### config.mk
export PLATFORM = asap7
export DESIGN_NAME = threshold_counter
export DESIGN_NICKNAME = d
export VERILOG_FILES = /design/src/rtl/counter_pkg.sv /design/src/rtl/enable_prescaler.sv /design/src/rtl/threshold_counter.sv
export SDC_FILE = /design/constraint.sdc
export NUM_CORES = 1
export LEC_CHECK = 0
export BUFFER_PORTS_ARGS = -buffer_cell BUFx3_ASAP7_75t_R
export CORE_AREA = 1 1 5.1 5.3
export CORNER = BC
export CTS_CLUSTER_DIAMETER = 50
export DETAILED_ROUTE_END_ITERATION = 10
export DIE_AREA = 0 0 6.1 6.3
export PLACE_DENSITY = 0.67
export SETUP_SLACK_MARGIN = 5.0
export SLEW_MARGIN = 20
export SYNTH_ARGS = -nofsm -noshare
export SYNTH_HDL_FRONTEND = slang
export SYNTH_SLANG_ARGS = --single-unit
### constraint.sdc
# times in ps, capacitances in fF
create_clock -name clk -period 436 [get_ports clk]
set_input_delay 43.6 -clock clk [delete_from_list [all_inputs] [get_ports clk]]
set_output_delay 43.6 -clock clk [all_outputs]
set_load 0.5 [all_outputs]
### src/rtl/counter_pkg.sv
// Shared definitions for the threshold counter: direction/mode encodings,
// the per-cycle action type and the bound-detection helper.
package counter_pkg;

    localparam logic DIR_UP    = 1'b1;
    localparam logic DIR_DOWN  = 1'b0;
    localparam logic MODE_WRAP = 1'b0;
    localparam logic MODE_SAT  = 1'b1;

    localparam int unsigned CNT_MAX_W         = 32;
    localparam int unsigned CNT_DEFAULT_WIDTH = 4;

    typedef enum logic [1:0] {
        ACT_HOLD  = 2'd0,
        ACT_CLEAR = 2'd1,
        ACT_LOAD  = 2'd2,
        ACT_STEP  = 2'd3
    } cnt_action_e;

    // True when a step in direction dir from count would cross the range edge;
    // callers zero-extend count and pass their real width.
    function automatic logic bound_hit(
        input logic [CNT_MAX_W-1:0] count,
        input logic                 dir,
        input int unsigned          width = CNT_DEFAULT_WIDTH
    );
        logic [CNT_MAX_W:0] lim_s;
        logic               hit_s;
        lim_s = ({{CNT_MAX_W{1'b0}}, 1'b1} << width) - {{CNT_MAX_W{1'b0}}, 1'b1};
        if (dir == DIR_UP) begin
            hit_s = (count == lim_s[CNT_MAX_W-1:0]);
        end else begin
            hit_s = (count == {CNT_MAX_W{1'b0}});
        end
        return hit_s;
    endfunction

endpackage

### src/rtl/enable_prescaler.sv
// Divides enabled cycles by PRESCALE into single-cycle ticks; restart
// returns the phase to zero without producing a tick.
module enable_prescaler #(
    parameter int unsigned PRESCALE = 1
) (
    input  logic clk,
    input  logic reset,
    input  logic enable,
    input  logic restart,
    output logic tick
);

    generate
        if (PRESCALE <= 1) begin : g_pass
            logic unused_s;
            assign unused_s = ^{clk, reset, restart};
            assign tick     = enable;
        end else begin : g_div
            localparam int unsigned   PW   = $clog2(PRESCALE);
            localparam logic [PW-1:0] LAST = PW'(PRESCALE - 1);

            logic [PW-1:0] phase_q;
            logic [PW-1:0] phase_d;
            logic          last_s;

            assign last_s = (phase_q == LAST);
            assign tick   = enable & ~restart & last_s;

            // Phase advance, freeze on !enable, zero on restart
            always_comb begin
                phase_d = phase_q;
                if (restart) begin
                    phase_d = {PW{1'b0}};
                end else if (enable) begin
                    if (last_s) begin
                        phase_d = {PW{1'b0}};
                    end else begin
                        phase_d = phase_q + PW'(1);
                    end
                end else begin
                    phase_d = phase_q;
                end
            end

            // Phase register
            always_ff @(posedge clk or posedge reset) begin
                if (reset) begin
                    phase_q <= {PW{1'b0}};
                end else begin
                    phase_q <= phase_d;
                end
            end
        end
    endgenerate

endmodule

### src/rtl/threshold_counter.sv
// Up/down counter with wrap/saturate modes, threshold compare, terminal-count
// pulse and sticky overflow, stepped by an optional enable prescaler.
module threshold_counter
    import counter_pkg::*;
#(
    parameter int unsigned WIDTH    = 4,
    parameter int unsigned PRESCALE = 1
) (
    input  logic             clk,
    input  logic             reset,
    input  logic             enable,
    input  logic             clear,
    input  logic             load,
    input  logic [WIDTH-1:0] load_value,
    input  logic             dir,
    input  logic             sat_mode,
    input  logic [WIDTH-1:0] threshold,
    output logic [WIDTH-1:0] count,
    output logic             valid,
    output logic             tc,
    output logic             overflow
);

    logic             tick_s;
    logic             restart_s;
    logic             at_bound_s;
    logic [WIDTH-1:0] step_s;
    cnt_action_e      action_s;

    logic [WIDTH-1:0] count_q;
    logic [WIDTH-1:0] count_d;
    logic             tc_q;
    logic             tc_d;
    logic             overflow_q;
    logic             overflow_d;

    assign restart_s = clear | load;

    enable_prescaler #(
        .PRESCALE (PRESCALE)
    ) u_prescaler (
        .clk     (clk),
        .reset   (reset),
        .enable  (enable),
        .restart (restart_s),
        .tick    (tick_s)
    );

    // Resolve clear > load > step > hold
    always_comb begin
        action_s = ACT_HOLD;
        if (clear) begin
            action_s = ACT_CLEAR;
        end else if (load) begin
            action_s = ACT_LOAD;
        end else if (tick_s) begin
            action_s = ACT_STEP;
        end else begin
            action_s = ACT_HOLD;
        end
    end

    // Candidate modulo step and bound detection for the current direction
    always_comb begin
        at_bound_s = bound_hit(CNT_MAX_W'(count_q), dir, WIDTH);
        if (dir == DIR_UP) begin
            step_s = count_q + WIDTH'(1);
        end else begin
            step_s = count_q - WIDTH'(1);
        end
    end

    // Next-state for count, tc and overflow; tc defaults low so it is a pulse
    always_comb begin
        count_d    = count_q;
        tc_d       = 1'b0;
        overflow_d = overflow_q;
        case (action_s)
            ACT_CLEAR: begin
                count_d    = {WIDTH{1'b0}};
                overflow_d = 1'b0;
            end
            ACT_LOAD: begin
                count_d = load_value;
            end
            ACT_STEP: begin
                if (at_bound_s) begin
                    // A blocked saturating step still counts as a bound event
                    tc_d       = 1'b1;
                    overflow_d = 1'b1;
                    if (sat_mode == MODE_SAT) begin
                        count_d = count_q;
                    end else begin
                        count_d = step_s;
                    end
                end else begin
                    count_d = step_s;
                end
            end
            ACT_HOLD: begin
                count_d = count_q;
            end
            default: begin
                count_d = count_q;
            end
        endcase
    end

    // State registers
    always_ff @(posedge clk or posedge reset) begin
        if (reset) begin
            count_q    <= {WIDTH{1'b0}};
            tc_q       <= 1'b0;
            overflow_q <= 1'b0;
        end else begin
            count_q    <= count_d;
            tc_q       <= tc_d;
            overflow_q <= overflow_d;
        end
    end

    assign count    = count_q;
    assign tc       = tc_q;
    assign overflow = overflow_q;
    assign valid    = (count_q > threshold);

endmodule

-- Word-level counts from Yosys, hierarchy flattened
Cells that the tools add are included.
- word-level logic and storage cells: 30
- memory bits (read-only): 0
- input bits: 15
- bits in registers: 6
- memories kept: 0
- bits in latches: 0
- output and inout bits: 7
- RAM bits: 0
- shift operators: 0
- multiplexer cells: 12
- bitwise logic cells: 1
- $lt $le $gt $ge: 1
- div/mod/pow operators: 0
- $add $sub $neg: 2
- reductions and logical operators: 5
- $mul: 0
- equal/unequal tests: 6
- operators by type and width (cell ; number):
    two-way mux 4 bit ; 3
    one-hot mux 4 bit (3 select lines) ; 1
    two-way mux 2 bit ; 3
    adder 4 x 1 -> 4 bit (second input constant) ; 1
    equality test 2 bit (second input constant) ; 2
    equality test 4 bit (second input constant) ; 1
    greater-than comparator 4 bit ; 1
    zero test 4 bit ; 1
    two-way mux 1 bit ; 4
    AND reduction 2 bit ; 2
    subtractor 4 x 1 -> 4 bit (second input constant) ; 1
    inequality test 3 bit (second input constant) ; 1
    equality test 2 x 1 -> 1 bit (second input constant) ; 1
    zero test 2 bit ; 1
    inequality test 2 bit (second input constant) ; 1
    one-hot mux 1 bit (2 select lines) ; 1
    nonzero test 2 bit ; 1
    NOT 1 bit ; 1

-- Logic depth before layout (Yosys ltp)
Gate-level depths: netlist of the first run.
- depth after elaboration: 6
- mapped depth: 7

-- Cells and area by module
A second synthesis of the first run with hierarchy kept.
- cell total of the unflattened synthesis: 59
- area, all modules: 7.261 µm²
- by module, submodules not included (module ; area an instance (µm²) ; cells each ; instances):
    threshold_counter ; 7.188 ; 58 ; 1
    enable_prescaler ; 0.073 ; 1 ; 1

-- Least setup slack after synthesis of the first run
Ideal clock, no wire load.
- kind: register to register
- from: register count_q[0] (netlist: count[0])
- to: register count_q[2] (netlist: count[2])
- stages on the path, launching flop included: 7
- slack: 257.2 ps
- arrival: 163.9 ps
- clock period less this slack: 178.8 ps
- path through: DFFASRHQNx1 INVx1 FAx1 XOR2x2 AND3x1 AO21x1 AO32x1
- cells in the longest elaborated chain, start to end: 5
- RTL lines (element ; RTL line ; RTL):
    from (decl) ; threshold_counter.sv:30 ; logic [WIDTH-1:0] count_q;
    from (signal assigned) ; threshold_counter.sv:112 ; count_q <= {WIDTH{1'b0}};
    from (signal assigned) ; threshold_counter.sv:116 ; count_q <= count_d;
    subtractor 4 x 1 -> 4 bit / adder 4 x 1 -> 4 bit (equally long branches) ; threshold_counter.sv:69, threshold_counter.sv:67 ;
    two-way mux 4 bit ; threshold_counter.sv:66 ; if (dir == DIR_UP) begin
    two-way mux 4 bit ; threshold_counter.sv:91 ; if (sat_mode == MODE_SAT) begin
    two-way mux 4 bit ; threshold_counter.sv:87 ; if (at_bound_s) begin
    one-hot mux 4 bit (3 select lines) ; threshold_counter.sv:78 ; case (action_s)
Several ways; a longest one is shown, not always the timed one. The select of a mux whose other input is x is not followed.
A chain may end at the register's enable or synchronous reset.

-- Final worst setup path of the first run
- from: register count_q[0] (netlist: count[0])
- to: output port valid
- cells in the longest elaborated chain, start to end: 1
- RTL lines (element ; RTL line ; RTL):
    greater-than comparator 4 bit ; threshold_counter.sv:125 ; assign valid = (count_q > threshold);
    to (decl) ; threshold_counter.sv:19 ; output logic valid,
Every way passes these cells.

==> key figures, run 1 <==
Setup path
  • Arrival time at the worst endpoint: roughly 180 ps
  • Top cell by count, worst path: MAJx2
  • Worst Setup SP: count[0]
  • Reg2reg end: count[2]
  • Crit end category: output port
  • CP max FO: 5
  • Setup crit end: valid
  • Worst setup SP type: flip-flop
  • Reg2reg setup slack: 249 ps
  • CP max stage delay: 52 ps
  • FF-to-FF path depth: 6
  • WS Path Type: flip-flop to output port
  • Crit-path slowest cell: DFFASRHQNx1
  • CP Cell Sequence: OR2x2 -> MAJx2 -> MAJx2 -> MAJx2 -> INVx1 -> BUFx3
  • Worst endpoint required time: between 300 and 400 ps
  • Crit Reg-Reg Startpoint: count[0]

Logic synthesis
  • Register area share after synthesis: approximately 33%
  • Share of flip-flops with an asynchronous set or reset: 100%
  • Netlist Area Pre-Place: 6.91 um2
  • Yosys Warn Count: 1
  • Yosys top cell area share: 32.9%
  • Mean post-synth cell area: 0.126 um2
  • Top-count cell post-synth: INVx1
  • Post-synth top flop: DFFASRHQNx1
  • Gate Count Post-Synth: 55
  • Cell accounting for the most synthesized area: DFFASRHQNx1
  • Post-synth top cells: INVx1 (12), DFFASRHQNx1 (6), AND3x1 (4), OAI21x1 (4)
  • Synth Register Bits: 6
  • Synth unique cells: 21
  • Synth top area cells: DFFASRHQNx1 (33%), INVx1 (7.6%), OAI21x1 (6.8%)

Cells and area
  • Area of the multi-input gates: 3.78 um2
  • Layout net count: 100
  • Filler cells: 94
  • Share of cells above drive strength 1: 42.7%
  • Reg area: 2.27 um2
  • Area Overhead vs Synth: 41.3%
  • N_diodes: 0

Floorplan
  • Die H: 6.30 um
  • Die area: 38.4 um2
  • I/O Pins: 22
  • Row cnt: 15
  • Starting density of the core: 42.1%
  • Total core area: 16.4 um2
  • Die extent in x: a little over 6 um

Drt
  • 1st-pass router iterations: 2
  • Post-DR wirelength/cell: 1.16 um
  • Via Count: ~600
  • M2 WL: approximately 46 um
  • Routed Antenna Nets: 0
  • DR WL M3: approximately 58 um
  • Detail Route M4 WL: roughly 18 um
  • 1st-iter DRT viols: 9
  • DRC: 0
  • Via density: 5.31
  • Routed WL: roughly 130 um

Clock network
  • CTS Root Cell: BUFx2
  • Cts hold-fix bufs: 0
  • Insertion delay of the later-clocked pin in the worst-skew pair: 26 ps
  • Post-CTS sizing: 0
  • Num CTS Buffers: 3
  • Clk buf depth: 2
  • # Post-CTS Setup Buffers: 0
  • Htree depth: 1
  • CTS tree: done
  • Clk sink count: 6
  • Clock-pin slew of the registers on the worst-case setup and hold paths: 9 ps

Global route
  • Number of global-route vias before repair: ~560
  • Grt ovf: 0
  • Total GRT Usage: 4.49%
  • Largest net degree at the start of global routing: 9
  • First-pass GRT wire length: 219 um

Status
  • Status: finished, final reports clean

Power and ir drop
  • Power Density: 6440 mW/mm2
  • Max rail drop VDD: approximately 1.7 mV
  • Leak Pwr: 5.29 nW

STA
  • Fin. Hold Viols: 0
  • Slew of the pin with the lowest slew margin: 38.5 ps
  • Worst setup margin: 217 ps
  • Clk_skew: just under 1 ps
  • Fmax: 4570 MHz
  • Slew headroom: 88.0%
  • Crit share post-route: 50.2%
  • Fin crit period: 219 ps
  • Setup TNS Final: 0 ps
  • RSZ-0062 raised after global routing: no
  • Fin. max-slew vios: 0
  • Final setup vio count: 0

Placed design
  • Worst slack, placed: roughly 250 ps
  • Detailed Place HPWL: 113 um
  • Placer Congestion: 0.481
  • Number of buffers added on ports: 21

Hold path
  • Worst min-delay path class: primary input to async pin

Flow run
  • Max_cap viols: 0
==> registers in the layout, summed over array words and instances, names as in the netlist <==
name	flops
count	4
tc	1
overflow	1
==> cell families after synthesis <==
| family | after synthesis | share of synthesized area [%] |
|---|---|---|
| compound gates | 12 | 20.5 |
| xor+xnor | 1 | 2.32 |
| fa+ha+maj | 4 | 8.65 |
| simple gates | 17 | 23.2 |
| buf+inv | 14 | 11.8 |
| other cells | 1 | 0.633 |
| flops | 6 | 32.9 |
==> power by group <==
| group | total [mW] | internal [mW] | switching (mW) |
|---|---|---|---|
| Clock | 0.0159 | 0.00911 | 0.00682 |
| Sequential | 0.0192 | 0.0168 | 0.00242 |
| Combinational | 0.0278 | 0.0159 | 0.0118 |
| Total | 0.0629 | 0.0418 | 0.0211 |
==> layout make-up <==
cell class | instances | area share (%)
tie cells | 6 | 2.69
well taps | 30 | 8.96
multi-input cells | 34 | 38.7
clock buffers | 3 | 2.24
flip-flops and latches | 6 | 23.3
inverters | 12 | 5.37
repair buffers | 21 | 18.8
==> cell usage in the layout, fill, tap and decap left out <==
cell type,n
BUFx3,21
OA21x2,2
OA222x2,1
BUFx2,3
AO21x1,1
OR2x6,1
AO22x1,1
MAJx2,3
AO32x1,3
AND3x1,4
AND2x2,1
OR2x2,2
DFFASRHQNx1,6
INVx1,12
NAND2x1,2
NOR2x1,2
XOR2x2,1
FAx1,1
TIEHIx1,6
OR3x1,3
OR4x1,2
OAI21x1,4
==> critical path: cells and delay by family (launching register included) <==
family	cells	cell delay [ps]
buf+inv	2	17
simple gates	1	22
fa+ha+maj	3	59
flops	1	52
==> worst min-delay path by stage <==
stage	cells past startpoint	startpoint	endpoint
finish	2	reset	count[0]
global route	2	reset	count[1]
CTS	2	reset	count[3]
detailed placement	2	overflow	overflow
global placement	2	overflow	overflow
floorplan	1	reset	count[0]
==> layer usage <==
metal | track usage (%) | part of all wire (%)
M4 | 1.83 | 14
M2 | 9.12 | 35
M6 | 0 | 0
M3 | 8.06 | 45
M5 | 3.26 | 5.4
M7 | 0 | 0
==> stage by stage <==
| step | utilization (%) | hold slack [ps] | total power [mW] | instance area (um2) | instances |
|---|---|---|---|---|---|
| 3_3_place_gp | 58.2 | 46.9 | 0.0474 | 9.55 | 109 |
| 4_1_cts | 59.6 | 22.5 | 0.0632 | 9.77 | 112 |
| 2_1_floorplan | - | 41.2 | 0.0386 | 7.13 | 60 |
| 6_report | 59.6 | 22.0 | 0.0629 | 9.77 | 112 |
| 3_5_place_dp | 58.2 | 46.9 | 0.0472 | 9.55 | 109 |
| 5_1_grt | 59.6 | 23.5 | 0.0655 | 9.77 | 112 |
No activity file was read; power rests on OpenSTA's default activity.
==> run 2, diff against run 1 <==
--- a/config.mk
+++ b/config.mk
@@ -6,12 +6,12 @@
 export NUM_CORES = 1
 export LEC_CHECK = 0
 export BUFFER_PORTS_ARGS = -buffer_cell BUFx3_ASAP7_75t_R
-export CORE_AREA = 1 1 5.1 5.3
+export CORE_MARGIN = 1
+export CORE_UTILIZATION = 42
 export CORNER = BC
 export CTS_CLUSTER_DIAMETER = 50
 export DETAILED_ROUTE_END_ITERATION = 10
-export DIE_AREA = 0 0 6.1 6.3
-export PLACE_DENSITY = 0.67
+export PLACE_DENSITY = 0.7
 export SETUP_SLACK_MARGIN = 5.0
 export SLEW_MARGIN = 20
 export SYNTH_ARGS = -nofsm -noshare
==> constraint.sdc (replaced) <==
# times in ps, capacitances in fF
create_clock -name clk -period 188 [get_ports clk]
set_input_delay 18.8 -clock clk [delete_from_list [all_inputs] [get_ports clk]]
set_output_delay 18.8 -clock clk [all_outputs]
set_load 0.5 [all_outputs]
==> key figures, run 2 (synthesis results as in run 1) <==
Cells and area
  • Design area: 10.3 um2 (was 9.77 um2)
  • N_diodes: 0 (unchanged)
  • Commonest cells after routing, fill and taps aside: BUFx3 (27), INVx1 (12), DFFASRHQNx1 (6), TIEHIx1 (6) (was BUFx3 (21), INVx1 (12), DFFASRHQNx1 (6), TIEHIx1 (6))
  • Area of the multi-input gates: 3.78 um2 (unchanged)
  • Reg area: 2.27 um2 (unchanged)
  • Max reg flops: 4 (unchanged)
  • Commonest non-fill, non-tap cell in the layout: BUFx3 (unchanged)
  • Area Overhead vs Synth: 49.2% (was 41.3%)
  • Share of cells above drive strength 1: 47.2% (was 42.7%)
  • Layout net count: 107 (was 100)
  • Filler cells: 93 (was 94)

STA
  • Fmax: 5150 MHz
  • Clk_skew: 1.39 ps (was 0.968 ps)
  • Slew headroom: 87.5% (was 88.0%)
  • RSZ-0062 raised after global routing: yes (was no)
  • Slew of the pin with the lowest slew margin: 40.0 ps (was 38.5 ps)
  • Crit share post-route: 103%
  • Final setup vio count: 1 (was 0)
  • Fin. Hold Viols: 0 (unchanged)
  • Worst setup margin: -6.15 ps (was 217 ps)
  • Worst hold margin: 3.35 ps (was 22.0 ps)
  • Fin crit period: 194 ps
  • Setup TNS Final: -6.15 ps (was 0 ps)
  • Fin. max-slew vios: 0 (unchanged)

Floorplan
  • Row cnt: 14 (was 15)
  • I/O Pins: 22 (unchanged)
  • Die extent in x: 6.06 um (was 6.10 um)
  • Die area: 36.7 um2 (was 38.4 um2)
  • Die H: 6.06 um (was 6.30 um)
  • Total core area: 15.1 um2 (was 16.4 um2)
  • Starting density of the core: 45.8% (was 42.1%)

Setup path
  • Worst setup SP type: flip-flop (unchanged)
  • Arrival time at the worst endpoint: 175 ps (about the same)
  • Crit-path slowest cell: DFFASRHQNx1 (unchanged)
  • CP max FO: 2 (was 5)
  • Stages on the worst setup path: 7 (was 6)
  • CP delay by family, top: adder cells (unchanged)
  • FF-to-FF path depth: 6 (unchanged)
  • Buf/Inv on CP: 3 (was 2)
  • Worst endpoint required time: 169 ps (was 392 ps)
  • CP Cell Sequence: BUFx3 -> OR2x2 -> MAJx2 -> MAJx2 -> MAJx2 -> INVx1 -> BUFx3 (was OR2x2 -> MAJx2 -> MAJx2 -> MAJx2 -> INVx1 -> BUFx3)
  • WS Path Type: flip-flop to output port (unchanged)
  • CP max stage delay: 42 ps (was 52 ps)
  • Top cell by count, worst path: MAJx2 (unchanged)
  • Crit end category: output port (unchanged)

Clock network
  • Insertion delay of the later-clocked pin in the worst-skew pair: 27 ps (was 26 ps)
  • Clk sink count: 6 (unchanged)
  • Post-CTS sizing: 0 (unchanged)
  • Clock-pin slew of the registers on the worst-case setup and hold paths: 10 ps (was 9 ps)
  • Num CTS Buffers: 3 (unchanged)
  • CTS Root Cell: BUFx2 (unchanged)
  • Htree depth: 1 (unchanged)
  • CTS tree: done (unchanged)
  • Clk buf depth: 2 (unchanged)

Power and ir drop
  • Max rail drop VDD: 3.10 mV (was 1.71 mV)
  • Clk pwr share: 25.3% (about the same)
  • Sw Pwr: 53.9 uW (was 21.1 uW)
  • Comb power frac: 47.7% (was 44.1%)
  • Sw Share: 34.5% (was 33.5%)
  • Internal Power: 102 uW (was 41.8 uW)
  • Power Density: 15200 mW/mm2 (was 6440 mW/mm2)
  • Sequential power share: 26.9% (was 30.5%)
  • Pwr Total: 156 uW (was 62.9 uW)
  • Leak Pwr: 6.01 nW (was 5.29 nW)

Placed design
  • Worst slack, placed: 13.6 ps (was 245 ps)
  • Placer Congestion: 0.491 (was 0.481)
  • Detailed Place HPWL: 132 um (was 113 um)
  • Placed cell area: 9.75 um2 (was 9.55 um2)
  • Number of buffers added on ports: 21 (unchanged)

Drt
  • 1st-iter DRT viols: 8 (was 9)
  • 1st-pass router iterations: 2 (unchanged)
  • Via Count: 622 (was 595)
  • Post-DR wirelength/cell: 1.37 um (was 1.16 um)
  • Routed WL: 160 um (was 130 um)
  • Routed Antenna Nets: 0 (unchanged)
  • Via density: 5.32 (was 5.31)
  • DRC: 0 (unchanged)

Status
  • Failing checks: setup timing
  • Status: finished with violations (was finished, final reports clean)

Global route
  • Largest net degree at the start of global routing: 9 (unchanged)
  • Grt ovf: 0 (unchanged)
  • First-pass GRT wire length: 253 um (was 219 um)
  • Number of global-route vias before repair: 625 (was 555)
  • Total GRT Usage: 5.71% (was 4.49%)

Hold path
  • Worst hold stages: 2
  • Worst min-delay path class: primary input to flip-flop (was primary input to async pin)

Flow run
  • Max_cap viols: 0 (unchanged)
[run 2: cell count changes in the layout (fill, tap and decap cells not counted)]
cell | before | now
BUFx2 | 3 | 4
BUFx3 | 21 | 27
[run 2: metrics by stage]
stage	utilization [%]	instances
finish	68.2	117
global route	68.2	117
CTS	67.1	115
detailed placement	64.6	110
global placement	64.6	110
floorplan	-	60
[run 2: power by group through the flow]
stage	combinational (mW)	clock (mW)	sequential, mW
final	0.0746	0.0396	0.0421
after detailed placement	0.0720	0	0.0427
after floorplan	0.0453	0	0.0443
after global routing	0.0775	0.0413	0.0424
after CTS	0.0741	0.0392	0.0421
after global placement	0.0716	0	0.0426
[run 2: area by class of cell]
type,instances,share of cell area [%]
multi-input combinational,34,36.6
timing repair buffer,28,23.6
sequential,6,22.1
tap,28,7.92
inverter,12,5.09
tie,6,2.55
clock buffer,3,2.12
[run 2: final timing paths]
| check | start | end | slack (ps) |
|---|---|---|---|
| worst max-delay path | count[0] | valid | -6 |
| worst min register to register | overflow | overflow | 48 |
| max in group asynchronous | reset | count[2] | 169 |
| worst max register to register | count[0] | count[3] | 7 |
| min in group asynchronous | reset | count[1] | 10 |
| worst min-delay path | enable | tc | 3 |
[run 2: routing by layer]
layer	up-vias	wire [um]	track usage, %	part of all wire, %
M5	0	9	3.56	5.6
M7	-	0	0	0
M3	53	79	11.8	49
M2	309	53	10.6	33
M1	246	-	-	-
M6	0	0	0	0
M4	14	17	2.03	11
[run 2: timing repair]
item | in CTS | in global routing
cloned | 0 | 0
hold buffers | 1 | 0
endpoints found under the hold margin | 6 | 0
pin swaps | 7 | 3
endpoints found under the setup margin | 1 | 5
setup buffers | 1 | 2
==> run 3, diff against run 2 <==
--- a/config.mk
+++ b/config.mk
@@ -5,13 +5,12 @@
 export SDC_FILE = /design/constraint.sdc
 export NUM_CORES = 1
 export LEC_CHECK = 0
-export BUFFER_PORTS_ARGS = -buffer_cell BUFx3_ASAP7_75t_R
-export CORE_MARGIN = 1
-export CORE_UTILIZATION = 42
+export CORE_AREA = 1 1 5.1 5.3
 export CORNER = BC
 export CTS_CLUSTER_DIAMETER = 50
 export DETAILED_ROUTE_END_ITERATION = 10
-export PLACE_DENSITY = 0.7
+export DIE_AREA = 0 0 6.1 6.3
+export DONT_BUFFER_PORTS = 1
 export SETUP_SLACK_MARGIN = 5.0
 export SLEW_MARGIN = 20
 export SYNTH_ARGS = -nofsm -noshare
==> key figures, run 3 (synthesis results as in run 1) <==
Floorplan
  • Die extent in x: 6.10 um (was 6.06 um)
  • Row cnt: 15 (was 14)
  • Die area: 38.4 um2 (was 36.7 um2)
  • Starting density of the core: 42.1% (was 45.8%)
  • I/O Pins: 22 (unchanged)
  • Total core area: 16.4 um2 (was 15.1 um2)
  • Die H: 6.30 um (was 6.06 um)

Power and ir drop
  • Power Density: 15900 mW/mm2 (was 15200 mW/mm2)
  • Sequential power share: 30.5% (was 26.9%)
  • Clk pwr share: 29.1% (was 25.3%)
  • Sw Share: 35.2% (was 34.5%)
  • Internal Power: 89.4 uW (was 102 uW)
  • Sw Pwr: 48.5 uW (was 53.9 uW)
  • Comb power frac: 40.4% (was 47.7%)
  • Leak Pwr: 4.53 nW (was 6.01 nW)
  • Max rail drop VDD: 2.95 mV (was 3.10 mV)

STA
  • Fin. max-slew vios: 0 (unchanged)
  • Fmax: 5410 MHz (was 5150 MHz)
  • Fin. Hold Viols: 0 (unchanged)
  • Clk_skew: 1.50 ps (was 1.39 ps)
  • RSZ-0062 raised after global routing: yes (unchanged)
  • Final setup vio count: 0 (was 1)
  • Crit share post-route: 98.3% (was 103%)
  • Fin crit period: 185 ps (was 194 ps)
  • Setup TNS Final: 0 ps (was -6.15 ps)
  • Slew of the pin with the lowest slew margin: 32.9 ps (was 40.0 ps)
  • Worst hold margin: 1.81 ps (was 3.35 ps)
  • Slew headroom: 89.7% (was 87.5%)

Setup path
  • Worst endpoint required time: 169 ps (about the same)
  • Top cell by count, worst path: MAJx2 (unchanged)
  • Buf/Inv on CP: 2 (was 3)
  • CP max stage delay: 42 ps (about the same)
  • WS Path Type: flip-flop to output port (unchanged)
  • Setup crit end: valid (unchanged)
  • Reg2reg end: count[0] (was count[3])
  • CP max FO: 2 (unchanged)
  • Stages on the worst setup path: 6 (was 7)
  • FF-to-FF path depth: 6 (unchanged)
  • Crit Reg-Reg Startpoint: count[0] (unchanged)
  • Reg2reg setup slack: 10 ps (was 7 ps)
  • Crit-path slowest cell: DFFASRHQNx1 (unchanged)
  • Arrival time at the worst endpoint: 166 ps (was 175 ps)
  • CP Cell Sequence: BUFx3 -> OR2x2 -> MAJx2 -> MAJx2 -> MAJx2 -> INVx1 (was BUFx3 -> OR2x2 -> MAJx2 -> MAJx2 -> MAJx2 -> INVx1 -> BUFx3)
  • Crit end category: output port (unchanged)
  • Worst setup SP type: flip-flop (unchanged)
  • Worst Setup SP: count[0] (unchanged)
  • CP delay by family, top: adder cells (unchanged)

Clock network
  • Clock-pin slew of the registers on the worst-case setup and hold paths: 9 ps (was 10 ps)
  • Insertion delay of the later-clocked pin in the worst-skew pair: 27 ps (about the same)
  • Clk sink count: 6 (unchanged)
  • Htree depth: 1 (unchanged)
  • Num CTS Buffers: 3 (unchanged)
  • CTS tree: done (unchanged)
  • Clk buf depth: 2 (unchanged)
  • Post-CTS sizing: 0 (unchanged)
  • CTS Root Cell: BUFx2 (unchanged)

Drt
  • Via Count: 547 (was 622)
  • DRC: 0 (unchanged)
  • 1st-iter DRT viols: 5 (was 8)
  • 1st-pass router iterations: 2 (unchanged)
  • Routed Antenna Nets: 0 (unchanged)
  • Routed WL: 146 um (was 160 um)
  • Via density: 5.47 (was 5.32)
  • Post-DR wirelength/cell: 1.46 um (was 1.37 um)

Cells and area
  • Max reg flops: 4 (unchanged)
  • Commonest non-fill, non-tap cell in the layout: INVx1 (was BUFx3)
  • Commonest cells after routing, fill and taps aside: INVx1 (12), BUFx2 (7), DFFASRHQNx1 (6), TIEHIx1 (6), BUFx3 (5) (was BUFx3 (27), INVx1 (12), DFFASRHQNx1 (6), TIEHIx1 (6))
  • N_diodes: 0 (unchanged)
  • Area Overhead vs Synth: 25.3% (was 49.2%)
  • Layout net count: 88 (was 107)
  • Final Util: 52.8% (was 68.2%)
  • Share of cells above drive strength 1: 32.9% (was 47.2%)

Hold path
  • Worst min-delay path class: primary input to flip-flop (unchanged)
  • HP Start: load (was enable)
  • Worst hold stages: 2 (unchanged)

Global route
  • Total GRT Usage: 5.18% (was 5.71%)
  • Grt ovf: 0 (unchanged)
  • Number of global-route vias before repair: 569 (was 625)
  • Largest net degree at the start of global routing: 9 (unchanged)
  • First-pass GRT wire length: 242 um (was 253 um)

Placed design
  • Detailed Place HPWL: 117 um (was 132 um)
  • Number of buffers added on ports: 0 (was 21)
  • Placer Congestion: 0.509 (was 0.491)

Status
  • Status: finished, final reports clean (was finished with violations)

Flow run
  • Max_cap viols: 0 (unchanged)
run 3: changes by cell type in the layout (fill, tap and decap cells not counted):
| cell | delta |
|---|---|
| BUFx3 | -22 |
| BUFx2 | +3 |
run 3: worst min-delay path by stage:
stage                          end  slack [ps]
after floorplan           count[0]          16
after global placement          tc          15
after detailed placement        tc          15
after CTS                       tc           2
after global routing            tc           3
final                           tc           2
run 3: metrics by stage:
stage	area, um2	setup slack [ps]	power [mW]	std cells
2_1_floorplan	7.13	9.20	0.0896	60
3_3_place_gp	8.06	14.6	0.0951	92
3_5_place_dp	8.06	15.3	0.0951	92
4_1_cts	8.66	2.67	0.138	100
5_1_grt	8.66	-1.07	0.142	100
6_report	8.66	3.19	0.138	100
run 3: routing by layer:
layer | GRT usage, % | routed length [um] | vias to the layer above
M4 | 3.21 | 22 | 12
M3 | 7.73 | 58 | 40
M1 | - | - | 208
M5 | 4.57 | 13 | 0
M2 | 10.7 | 51 | 287
M6 | 0 | 0 | 0
M7 | 0 | 0 | -
run 3: power by group through the flow:
| stage | registers (mW) | clock network [mW] | logic [mW] |
|---|---|---|---|
| floorplan | 0.0443 | 0 | 0.0453 |
| global placement | 0.0426 | 0 | 0.0525 |
| detailed placement | 0.0427 | 0 | 0.0525 |
| CTS | 0.0420 | 0.0397 | 0.0560 |
| global route | 0.0423 | 0.0417 | 0.0585 |
| finish | 0.0421 | 0.0401 | 0.0557 |
run 3: layout make-up:
cell class	instances	area (um2)
timing repair buffer	9	0.729
multi-input combinational	34	3.78
inverter	12	0.525
tap	30	0.875
sequential	6	2.27
fill	104	7.74
clock buffer	3	0.219
tie	6	0.262
run 3: repair_timing:
| item | in CTS | in global routing |
|---|---|---|
| endpoints found under the hold margin | 9 | 0 |
| setup buffers | 1 | 0 |
| pin swaps | 2 | 1 |
| endpoints found under the setup margin | 1 | 1 |
| hold buffers | 4 | 0 |
